`src/rtl/risc_pkg.sv`:
```
// Shared definitions for the fetch front end: widths, reset vector and fetch FSM states.
package risc_pkg;

  localparam int              ADDR_W    = 16;
  localparam int              INSTR_W   = 16;
  localparam logic [15:0]     RESET_PC  = 16'h0000;
  localparam int              PC_STEP   = 2;
  localparam logic [15:0]     NOP_INSTR = 16'h0000;

  typedef enum logic {
    IDLE = 1'b0,
    RUN  = 1'b1
  } fetch_state_t;

endpackage : risc_pkg

```
`src/rtl/pc_next_sel.sv`:
```
// Next-PC selection: redirect target (forced even), sequential increment, or hold.
// Also flags odd redirect targets.
module pc_next_sel #(
  parameter int ADDR_W  = 16,
  parameter int PC_STEP = 2
) (
  input  logic [ADDR_W-1:0] pc,
  input  logic              redirect_valid,
  input  logic [ADDR_W-1:0] redirect_pc,
  input  logic              advance,
  output logic [ADDR_W-1:0] pc_next,
  output logic [ADDR_W-1:0] pc_inc,
  output logic              misalign
);

  // Sequential address wraps modulo 2^ADDR_W by construction.
  assign pc_inc   = pc + ADDR_W'(PC_STEP);
  assign misalign = redirect_valid & redirect_pc[0];

  // NOTE: every always_comb output gets a default first so no path can infer a latch.
  always_comb begin
    pc_next = pc;
    if (redirect_valid) begin
      pc_next = {redirect_pc[ADDR_W-1:1], 1'b0};
    end else if (advance) begin
      pc_next = pc_inc;
    end
  end

endmodule : pc_next_sel

```
`src/rtl/instruction_fetch_unit.sv`:
```
// Instruction fetch stage: owns the PC, reads the combinational instruction memory and
// fills the IF/ID register, honouring redirect > stall > flush > normal fetch.
module instruction_fetch_unit
  import risc_pkg::*;
#(
  parameter int                ADDR_W   = risc_pkg::ADDR_W,
  parameter int                INSTR_W  = risc_pkg::INSTR_W,
  parameter logic [ADDR_W-1:0] RESET_PC = ADDR_W'(risc_pkg::RESET_PC),
  parameter int                PC_STEP  = risc_pkg::PC_STEP
) (
  input  logic               clk,
  input  logic               rst_n,
  input  logic               fetch_en,
  output logic [ADDR_W-1:0]  imem_pc,
  input  logic [INSTR_W-1:0] imem_instr,
  input  logic               stall,
  input  logic               flush,
  input  logic               redirect_valid,
  input  logic [ADDR_W-1:0]  redirect_pc,
  output logic               if_id_valid,
  output logic [INSTR_W-1:0] if_id_instr,
  output logic [ADDR_W-1:0]  if_id_pc,
  output logic [ADDR_W-1:0]  if_id_pc_next,
  output logic               misalign_err,
  output logic [15:0]        fetch_count
);

  fetch_state_t       state_q, state_d;
  logic [ADDR_W-1:0]  pc_q, pc_d, pc_inc;
  logic               advance, load, bubble, misalign;

  assign imem_pc = pc_q;

  pc_next_sel #(
    .ADDR_W  (ADDR_W),
    .PC_STEP (PC_STEP)
  ) u_pc_next_sel (
    .pc             (pc_q),
    .redirect_valid (redirect_valid),
    .redirect_pc    (redirect_pc),
    .advance        (advance),
    .pc_next        (pc_d),
    .pc_inc         (pc_inc),
    .misalign       (misalign)
  );

  // A redirect seen while idle only moves the PC; it also keeps the unit idle that cycle.
  always_comb begin
    state_d = state_q;
    advance = 1'b0;
    load    = 1'b0;
    bubble  = 1'b0;
    unique case (state_q)
      IDLE: begin
        bubble = 1'b1;
        if (fetch_en && !redirect_valid) state_d = RUN;
      end
      RUN: begin
        if (!fetch_en) begin
          state_d = IDLE;
          bubble  = 1'b1;
        end else if (redirect_valid) begin
          bubble = 1'b1;
        end else if (stall) begin
          // hold everything
        end else if (flush) begin
          bubble  = 1'b1;
          advance = 1'b1;
        end else begin
          load    = 1'b1;
          advance = 1'b1;
        end
      end
      default: state_d = IDLE;
    endcase
  end

  // NOTE: sequential state uses non-blocking assignments so all registers update from
  // the same pre-edge values.
  always_ff @(posedge clk) begin
    if (!rst_n) begin
      state_q       <= IDLE;
      pc_q          <= RESET_PC;
      if_id_valid   <= 1'b0;
      if_id_instr   <= INSTR_W'(NOP_INSTR);
      if_id_pc      <= '0;
      if_id_pc_next <= '0;
      misalign_err  <= 1'b0;
      fetch_count   <= '0;
    end else begin
      state_q <= state_d;
      pc_q    <= pc_d;
      if (misalign) misalign_err <= 1'b1;
      if (bubble) begin
        if_id_valid <= 1'b0;
        if_id_instr <= INSTR_W'(NOP_INSTR);
      end else if (load) begin
        if_id_valid   <= 1'b1;
        if_id_instr   <= imem_instr;
        if_id_pc      <= pc_q;
        if_id_pc_next <= pc_inc;
      end
      if (load && fetch_count != 16'hFFFF) fetch_count <= fetch_count + 16'd1;
    end
  end

endmodule : instruction_fetch_unit

```
`config.mk`:
```
export PLATFORM = asap7
export DESIGN_NAME = instruction_fetch_unit
export DESIGN_NICKNAME = d
export VERILOG_FILES = /design/src/rtl/risc_pkg.sv /design/src/rtl/pc_next_sel.sv /design/src/rtl/instruction_fetch_unit.sv
export SDC_FILE = /design/constraint.sdc
export NUM_CORES = 1
export LEC_CHECK = 0
export ABC_AREA = 0
export BUFFER_PORTS_ARGS = -buffer_cell BUFx2_ASAP7_75t_R
export CORE_ASPECT_RATIO = 1.25
export CORE_MARGIN = 1.5
export CORE_UTILIZATION = 53
export CORNER = TC
export CTS_CLUSTER_SIZE = 8
export DETAILED_ROUTE_END_ITERATION = 8
export PLACE_DENSITY = 0.82
export SLEW_MARGIN = 20
export SYNTH_ARGS = -nofsm -noshare
export SYNTH_HDL_FRONTEND = slang
export SYNTH_SLANG_ARGS = --single-unit
```
`constraint.sdc`:
```
# times in ps, capacitances in fF
create_clock -name clk -period 370 [get_ports clk]
set_clock_uncertainty 5 [all_clocks]
set_input_delay 18.5 -clock clk [delete_from_list [all_inputs] [get_ports clk]]
set_output_delay 18.5 -clock clk [all_outputs]
set_load 0.5 [all_outputs]
```
==> results of run 1 <==
kinds of logic (layout without fill, tap and decap cells):
logic type | Yosys count | after routing | share of synthesized area (%)
AOI/OAI and AO/OA | 94 | 94 | 20.9
and+or+nand+nor | 119 | 119 | 20.4
DFF | 80 | 80 | 43.7
other | 1 | 3 | 0.0820
buffers and inverters | 113 | 248 | 10.8
xor gates and xnor gates | 14 | 14 | 4.21
how the worst min path moves through the flow:
stage / to / cells past startpoint
floorplan: imem_pc[14] / 2
global placement: imem_pc[14] / 3
detailed placement: imem_pc[14] / 3
CTS: misalign_err / 4
global route: imem_pc[10] / 4
finish: if_id_instr[15] / 3
what timing repair did:
item                                   CTS  global route
endpoints found under the hold margin   20             6
gates resized for setup                  0             0
setup endpoints to repair                0             0
hold buffers                            19             6
registers in the layout, summed over array words and instances (netlist names):
signal	count
fetch_count	16
state_q	1
if_id_instr	16
misalign_err	1
imem_pc	15
if_id_valid	1
if_id_pc	15
if_id_pc_next	15
per-stage QoR:
step,util (%),power [W]
finish,67.1,0.000458
global route,67.1,0.000471
CTS,66.7,0.000458
detailed placement,63.7,0.000310
global placement,63.7,0.000309
floorplan,-,0.000297
routing by layer:
metal  track usage [%]  vias up  wire length [um]
M6                   0        0                 0
M3                16.8      313               566
M5                3.49        0                63
M2                18.0     2187               433
M7                   0        -                 0
M1                   -     1660                 -
M4                3.36       68               131
worst reg2reg max path: cells and delay by family, from the launching register on:
kind               cells  stage delay [ps]
AOI/OAI and AO/OA      1               29
DFF                    1               72
and+or+nand+nor        4              203
synth_stat cells:
cell / instances / share of area [%]
OA211x2: 44 / 9.6
AOI21x1: 2 / 0.44
NAND2x1: 23 / 3.8
AOI211x1: 1 / 0.33
OR4x1: 7 / 1.3
AND3x1: 13 / 2.1
INVx1: 86 / 7.1
AND2x2: 19 / 3.1
AO21x1: 7 / 1.1
OA21x2: 14 / 2.7
TIELOx1: 1 / 0.082
OR5x1: 4 / 0.87
OR2x2: 27 / 4.4
NOR2x1: 8 / 1.3
NOR3x1: 2 / 0.60
AO31x2: 1 / 0.44
AO32x1: 11 / 2.4
AO22x1: 5 / 1.2
BUFx2: 26 / 3.6
AND4x1: 6 / 1.1
OAI21x1: 3 / 0.66
BUFx3: 1 / 0.16
AO222x2: 5 / 1.6
OR3x1: 10 / 1.6
DFFHQNx1: 80 / 44
XNOR2x2: 14 / 4.2
AO221x1: 1 / 0.27
report_power, final:
| part | leakage (nW) | switching, W | internal (W) |
|---|---|---|---|
| Combinational | 46.0 | 0.0000174 | 0.0000224 |
| Clock | 1.88 | 0.0000845 | 0.0000700 |
| Sequential | 17.6 | 0.00000477 | 0.000259 |
| Total | 65.5 | 0.000107 | 0.000351 |
area by class of cell:
cell class / instances / area (um2) / area share (%)
sequential: 80 / 23.3 / 35.2
clock inverter: 2 / 0.146 / 0.220
tap: 82 / 2.39 / 3.61
inverter: 86 / 3.76 / 5.68
clock buffer: 14 / 1.46 / 2.20
multi-input combinational: 227 / 24.2 / 36.6
tie: 3 / 0.131 / 0.198
timing repair buffer: 146 / 10.8 / 16.3
==> results.json, run 1 <==
{
  "status": "finished, final reports clean",
  "fp.dieW_um": 12.0,
  "cp_common_cell": "OR4x1",
  "ios": 120,
  "tightest_slew_ps": 109,
  "cp.arrival_ps": 367,
  "clk_pin_slew_worst_paths_ps": 24,
  "final_nets": 591,
  "r2r_slack_ps": 50,
  "yosysSeqAreaShare_pct": 43.7,
  "fill_cells": 528,
  "syn_area_um2": 53.3,
  "timing.rr.start": "imem_pc[2]",
  "fp.dieH_um": 14.2,
  "ys_warn_count": 1,
  "place_congestion": 0.508,
  "max_cap_violations": 0,
  "rsz0062_at_grt": "false",
  "cp_max_fo": 6,
  "syn_inst": 421,
  "drive_gt1_share_pct": 51.3,
  "cts_made_buffers": 9,
  "cts.sinks": 80,
  "hold_viol_final": 0,
  "drt-total-wl_um": 1200,
  "drtIter0Drc": 143,
  "power_density_nw_per_um2": 6910,
  "crit_chain": "OR5x1, OR4x1, OR4x1, NAND2x1, AO32x1",
  "cpLargestDelayFamily": "simple AND/OR/NAND/NOR gates",
  "post-place-cells": 599,
  "fin_crit_sh_pct": 86.6,
  "grt_pass1_wl_um": 1900,
  "grt_max_degree": 66,
  "diodes": 0,
  "syn_to_final_growth_pct": 24.1,
  "final_cell_mix": "144 x BUFx2, 86 x INVx1, 80 x DFFHQNx1",
  "vias": 4228,
  "leakage_nw": 65.5,
  "grt_pass1_vias": 3930,
  "cp.depth": 5,
  "fmax_mhz": 3120,
  "crit_path_start_kind": "flop",
  "avgSynthCellArea_um2": 0.127,
  "clk_latency_ps": 64,
  "critPathMaxStageDelay_ps": 72,
  "dpl.hpwl_um": 882,
  "rr_endpoint": "if_id_pc_next[12]",
  "dieArea_um2": 170,
  "path_class": "reg -> reg",
  "crit_end": "if_id_pc_next[12]",
  "cts_tree": "done",
  "route.detailed.drc": 0,
  "min_from": "imem_instr[15]",
  "required_ps": 416,
  "design_area_um2": 66.2,
  "root_buffer": "BUFx4",
  "cts.htree.levels": 3,
  "layout_commonest_cell": "BUFx2",
  "dp_slack_ps": 53.0,
  "synth-seq-cells": 80,
  "postRouteAntennaNets": 0,
  "fin_crit_ps": 320,
  "setup_viol": 0,
  "fin_cells": 640,
  "io_buffer_count": 116,
  "tns_ps": 0,
  "ir_worst_vdd_mv": 2.72,
  "slowest_stage": "DFFHQNx1",
  "max_slew_margin_pct": 65.9,
  "min_path_type": "in -> reg",
  "cp_num_buf_inv": 0,
  "via_per_inst": 6.61,
  "clk_path_buf_depth": 2,
  "yosysUniqueCellTypes": 27,
  "postCtsSetupBuffers": 0,
  "holdWs_ps": 3.96,
  "wl_per_cell_um": 1.87,
  "start_util_pct": 54.1,
  "r2r_cells": 5,
  "critPathLaunch": "imem_pc[2]",
  "core-area_um2": 98.6,
  "place_area_um2": 62.8,
  "finalMaxSlewViolations": 0,
  "dr.pass1.iters": 2,
  "post-route-worst-setup-slack_ps": 49.7,
  "grt_usage_pct": 8.52,
  "grt_overflow": 0,
  "endpoint_kind": "flop",
  "rows": 41
}
No activity file was read; power rests on OpenSTA's default activity.
==> run 2: changes to the inputs <==
Settings changed: REMOVE_ABC_BUFFERS set to 1.
Clock period 370 ps to 330 ps, I/O delays scaled along.
==> run 2 against run 1 <==
- die area unchanged
- maximum frequency up 3.1%
- first-iteration DRC count down 4.2%
- non-clock buffer count up 20
- flip-flop and latch count unchanged
- global-route usage down 0.12 points
- via count up 2.1%
- critical path depth unchanged
- cell area up 2.9%
- setup slack worse by 30 ps
==> results.json, run 2 (synthesis results as in run 1) <==
{
  "fin_cells": 660,
  "syn_to_final_growth_pct": 27.7,
  "status": "finished, final reports clean",
  "wl_per_cell_um": 1.82,
  "core-area_um2": 98.6,
  "ios": 120,
  "power_density_nw_per_um2": 8010,
  "min_path_type": "in -> reg",
  "postRouteAntennaNets": 0,
  "fin_crit_sh_pct": 94.1,
  "cts_tree": "done",
  "path_class": "reg -> reg",
  "grt_max_degree": 66,
  "top_regs": "fetch_count (16), if_id_instr (16)",
  "endpoint_kind": "flop",
  "holdWs_ps": 3.08,
  "required_ps": 383,
  "p_int_w": 0.000425,
  "dieArea_um2": 170,
  "vias": 4317,
  "max_cap_violations": 0,
  "route.detailed.drc": 0,
  "fmax_mhz": 3220,
  "p_seq_share_pct": 53.9,
  "fin_crit_ps": 311,
  "grt_pass1_wl_um": 1880,
  "setup_viol": 0,
  "fill_cells": 507,
  "p_clk_share_pct": 36.9,
  "cts.htree.levels": 3,
  "layout_commonest_cell": "BUFx2",
  "rows": 41,
  "io_buffer_count": 116,
  "switching_share_pct": 22.2,
  "max_slew_margin_pct": 55.4,
  "dpl.hpwl_um": 862,
  "drive_gt1_share_pct": 52.9,
  "leakage_nw": 67.9,
  "tightest_slew_ps": 143,
  "final_cell_mix": "156 x BUFx2, 86 x INVx1, 80 x DFFHQNx1",
  "crit_path_start_kind": "flop",
  "drtIter0Drc": 137,
  "dr.pass1.iters": 4,
  "clk_latency_ps": 64,
  "place_congestion": 0.544,
  "clk_path_buf_depth": 2,
  "slowest_stage": "DFFHQNx1",
  "hold_viol_final": 0,
  "drt-total-wl_um": 1200,
  "cp.arrival_ps": 363,
  "fp.dieH_um": 14.2,
  "crit_chain": "NOR2x1, AND4x1, BUFx6f, NAND2x1, OA211x2",
  "postCtsSetupBuffers": 0,
  "final_nets": 611,
  "root_buffer": "BUFx4",
  "ir_worst_vdd_mv": 3.27,
  "grt_pass1_vias": 3983,
  "cp_max_fo": 65,
  "grt_usage_pct": 8.40,
  "via_per_inst": 6.54,
  "start_util_pct": 54.1,
  "diodes": 0,
  "combPwrFrac_pct": 9.2,
  "cts.sinks": 80,
  "fp.dieW_um": 12.0,
  "power_switching_w": 0.000121,
  "rsz0062_at_grt": "false",
  "cts_made_buffers": 9,
  "grt_overflow": 0,
  "clk_pin_slew_worst_paths_ps": 25,
  "critPathMaxStageDelay_ps": 63,
  "tns_ps": 0,
  "finalMaxSlewViolations": 0,
  "post-place-cells": 605
}
==> run 2: cell count changes in the layout (fill, tap and decap cells not counted) <==
cell,previous run,this run
BUFx4f,1,3
BUFx10,1,3
BUFx2,144,156
BUFx3,4,10
INVx3,2,0
==> run 2: timing repair <==
action,CTS,global route
hold buffers,22,17
endpoints found under the hold margin,20,17
setup endpoints to repair,0,0
resized for setup,0,0
==> run 2: per-stage QoR <==
stage / setup slack [ps] / utilization (%) / total power (W) / area, um2
6_report: 19.4 / 69.1 / 0.000546 / 68.1
5_1_grt: 20.2 / 69.1 / 0.000558 / 68.1
4_1_cts: 32.5 / 67.8 / 0.000544 / 66.9
3_5_place_dp: 32.0 / 64.2 / 0.000348 / 63.3
3_3_place_gp: 36.5 / 64.2 / 0.000348 / 63.3
2_1_floorplan: -134 / - / 0.000327 / 51.5
==> run 2: final timing paths <==
check	startpoint	endpoint	slack (ps)	depth (start not counted)
max reg2reg	state_q	if_id_pc[1]	19	5
min	redirect_pc[12]	imem_pc[12]	3	4
min reg2reg	if_id_pc_next[9]	if_id_pc_next[9]	58	2
max	state_q	if_id_pc[1]	19	5
==> run 2: cell type report <==
class                   count  area [um2]  area share [%]
clock buffers              16        1.95            2.87
multi-input cells         227        24.2            35.6
well taps                  82        2.39            3.51
flip-flops and latches     80        23.3            34.2
repair buffers            166        12.3            18.1
tie cells                   3       0.131           0.193
inverters                  86        3.76            5.52
==> run 2: power by group through the flow <==
| stage | registers [W] | clock network (W) | logic, W |
|---|---|---|---|
| after detailed placement | 0.000307 | 0 | 0.0000419 |
| final | 0.000294 | 0.000202 | 0.0000500 |
| after global routing | 0.000295 | 0.000211 | 0.0000525 |
| after CTS | 0.000294 | 0.000203 | 0.0000465 |
| after floorplan | 0.000307 | 0 | 0.0000201 |
| after global placement | 0.000306 | 0 | 0.0000415 |
==> run 2: per-layer routing <==
metal  routed length, um  global-route usage, %  share of wire, %  vias up
M6                     0                      0                 0        0
M5                    52                   3.35               4.3        0
M4                   126                   3.41                10       74
M1                     -                      -                 -     1700
M7                     0                      0                 0        -
M2                   450                   17.8                37     2240
M3                   574                   16.6                48      303
==> run 2: worst max-delay path: cells and delay by family (launching register included) <==
kind | cells | cell delay (ps)
DFF | 1 | 63
buffers and inverters | 1 | 46
AOI/OAI and AO/OA | 1 | 45
and+or+nand+nor | 3 | 107
==> run 3: changes to the inputs <==
Settings changed: RECOVER_POWER set to 50.
==> run 3 against run 2 <==
- global-route usage did not move
- sequential share of layout area barely moved
- cell count did not move
- cell area barely moved
- combinational power barely moved
- power barely moved
- hold slack improved by 0.12 ps
- flip-flop and latch count did not move
- maximum frequency barely moved
- critical path type unchanged
- utilization barely moved
==> results.json, run 3 (synthesis results as in run 1) <==
{
  "power_w": 0.000545,
  "final_cell_mix": "159 x BUFx2, 86 x INVx1, 80 x DFFHQNx1",
  "start_util_pct": 54.1,
  "path_class": "reg -> reg",
  "clk_latency_ps": 64,
  "grtUsagem4_pct": 3.41,
  "leakage_nw": 67.8,
  "fin_crit_sh_pct": 94.1,
  "post-place-cells": 605,
  "dpl.hpwl_um": 862,
  "rsz0062_at_grt": "false",
  "power_density_nw_per_um2": 8010,
  "slowest_stage": "DFFHQNx1",
  "fp.dieW_um": 12.0,
  "drt-total-wl_um": 1210,
  "critPathLaunch": "state_q",
  "drtIter0Drc": 141,
  "use_m3_pct": 16.6,
  "setup_viol": 0,
  "crit_path_start_kind": "flop",
  "dieArea_um2": 170,
  "fin_cells": 660,
  "place_congestion": 0.544,
  "top_usage_layer": "M2",
  "fill_cells": 508,
  "timing.rr.start": "state_q",
  "max_slew_margin_pct": 55.4,
  "ios": 120,
  "vias": 4322,
  "cts.sinks": 80,
  "fp.dieH_um": 14.2,
  "crit_chain": "NOR2x1, AND4x1, BUFx6f, NAND2x1, OA211x2",
  "grt_overflow": 0,
  "grt_usage_pct": 8.40,
  "postRouteAntennaNets": 0,
  "postCtsSetupBuffers": 0,
  "grt_pass1_wl_um": 1880,
  "min_path_type": "in -> reg",
  "dr.pass1.iters": 4,
  "required_ps": 383,
  "drive_gt1_share_pct": 52.9,
  "cp.arrival_ps": 363,
  "layout_commonest_cell": "BUFx2",
  "clk_pin_slew_worst_paths_ps": 25,
  "cts_resized": 0,
  "final_core_util_pct": 69.0,
  "syn_to_final_growth_pct": 27.6,
  "grt_max_degree": 66,
  "route.detailed.drc": 0,
  "rows": 41,
  "endpoint_kind": "flop",
  "top_regs": "fetch_count (16), if_id_instr (16)",
  "cts.htree.levels": 3,
  "io_buffer_count": 116,
  "clk_path_buf_depth": 2,
  "root_buffer": "BUFx4",
  "wl_per_cell_um": 1.83,
  "critPathMaxStageDelay_ps": 63,
  "fmax_mhz": 3220,
  "min_from": "redirect_pc[12]",
  "final_nets": 611,
  "tightest_slew_ps": 143,
  "ir_worst_vdd_mv": 3.26,
  "status": "finished, final reports clean",
  "cts_made_buffers": 9,
  "via_per_inst": 6.55,
  "grt_pass1_vias": 3983,
  "cp_max_fo": 65,
  "holdBufCountCts": 22,
  "max_cap_violations": 0,
  "hold_viol_final": 0,
  "core-area_um2": 98.6,
  "globalRoutem2Util_pct": 17.8,
  "fin_crit_ps": 310,
  "cts_tree": "done",
  "finalMaxSlewViolations": 0,
  "diodes": 0
}
[run 3: where the power goes]
part	total [W]	leakage [nW]	internal [W]	switching, W
Combinational	0.0000497	47.7	0.0000281	0.0000216
Sequential	0.000294	17.6	0.000290	0.00000437
Clock	0.000201	2.47	0.000106	0.0000951
Total	0.000545	67.8	0.000424	0.000121
[run 3: critical path: cells and delay by family (launching register included)]
| family | cells | cell delay [ps] |
|---|---|---|
| flops | 1 | 63 |
| buf+inv | 1 | 46 |
| simple gates | 3 | 107 |
| compound gates | 1 | 45 |
[run 3: worst paths after layout]
check / end / slack [ps] / cells past startpoint
worst max-delay path: if_id_pc[1] / 20 / 5
worst min-delay path: imem_pc[12] / 3 / 4
worst max register to register: if_id_pc[1] / 20 / 5
worst min register to register: if_id_pc_next[9] / 58 / 2
[run 3: through the flow]
stage | hold WS [ps] | setup slack (ps) | TNS, ps | instance area (um2)
after floorplan | 12.0 | -134 | -4480 | 51.5
after global placement | 48.2 | 36.5 | 0 | 63.3
after detailed placement | 48.8 | 32.0 | 0 | 63.3
after CTS | 0.105 | 32.5 | 0 | 66.9
after global routing | 0.121 | 20.2 | 0 | 68.1
final | 3.21 | 19.6 | 0 | 68.1
[run 3: area by class of cell]
cell class | instances | area, um2 | share of cell area [%]
multi-input combinational | 227 | 24.2 | 35.6
timing repair buffer | 166 | 12.3 | 18.0
tie | 3 | 0.131 | 0.193
tap | 82 | 2.39 | 3.51
clock buffer | 16 | 1.95 | 2.87
inverter | 86 | 3.76 | 5.53
sequential | 80 | 23.3 | 34.3
[run 3: per-layer routing]
metal | vias up | share of wire, % | wire [um]
M7 | - | 0 | 0
M6 | 0 | 0 | 0
M5 | 0 | 4.3 | 52
M4 | 74 | 10 | 125
M3 | 300 | 48 | 575
M2 | 2248 | 37 | 451
M1 | 1700 | - | -
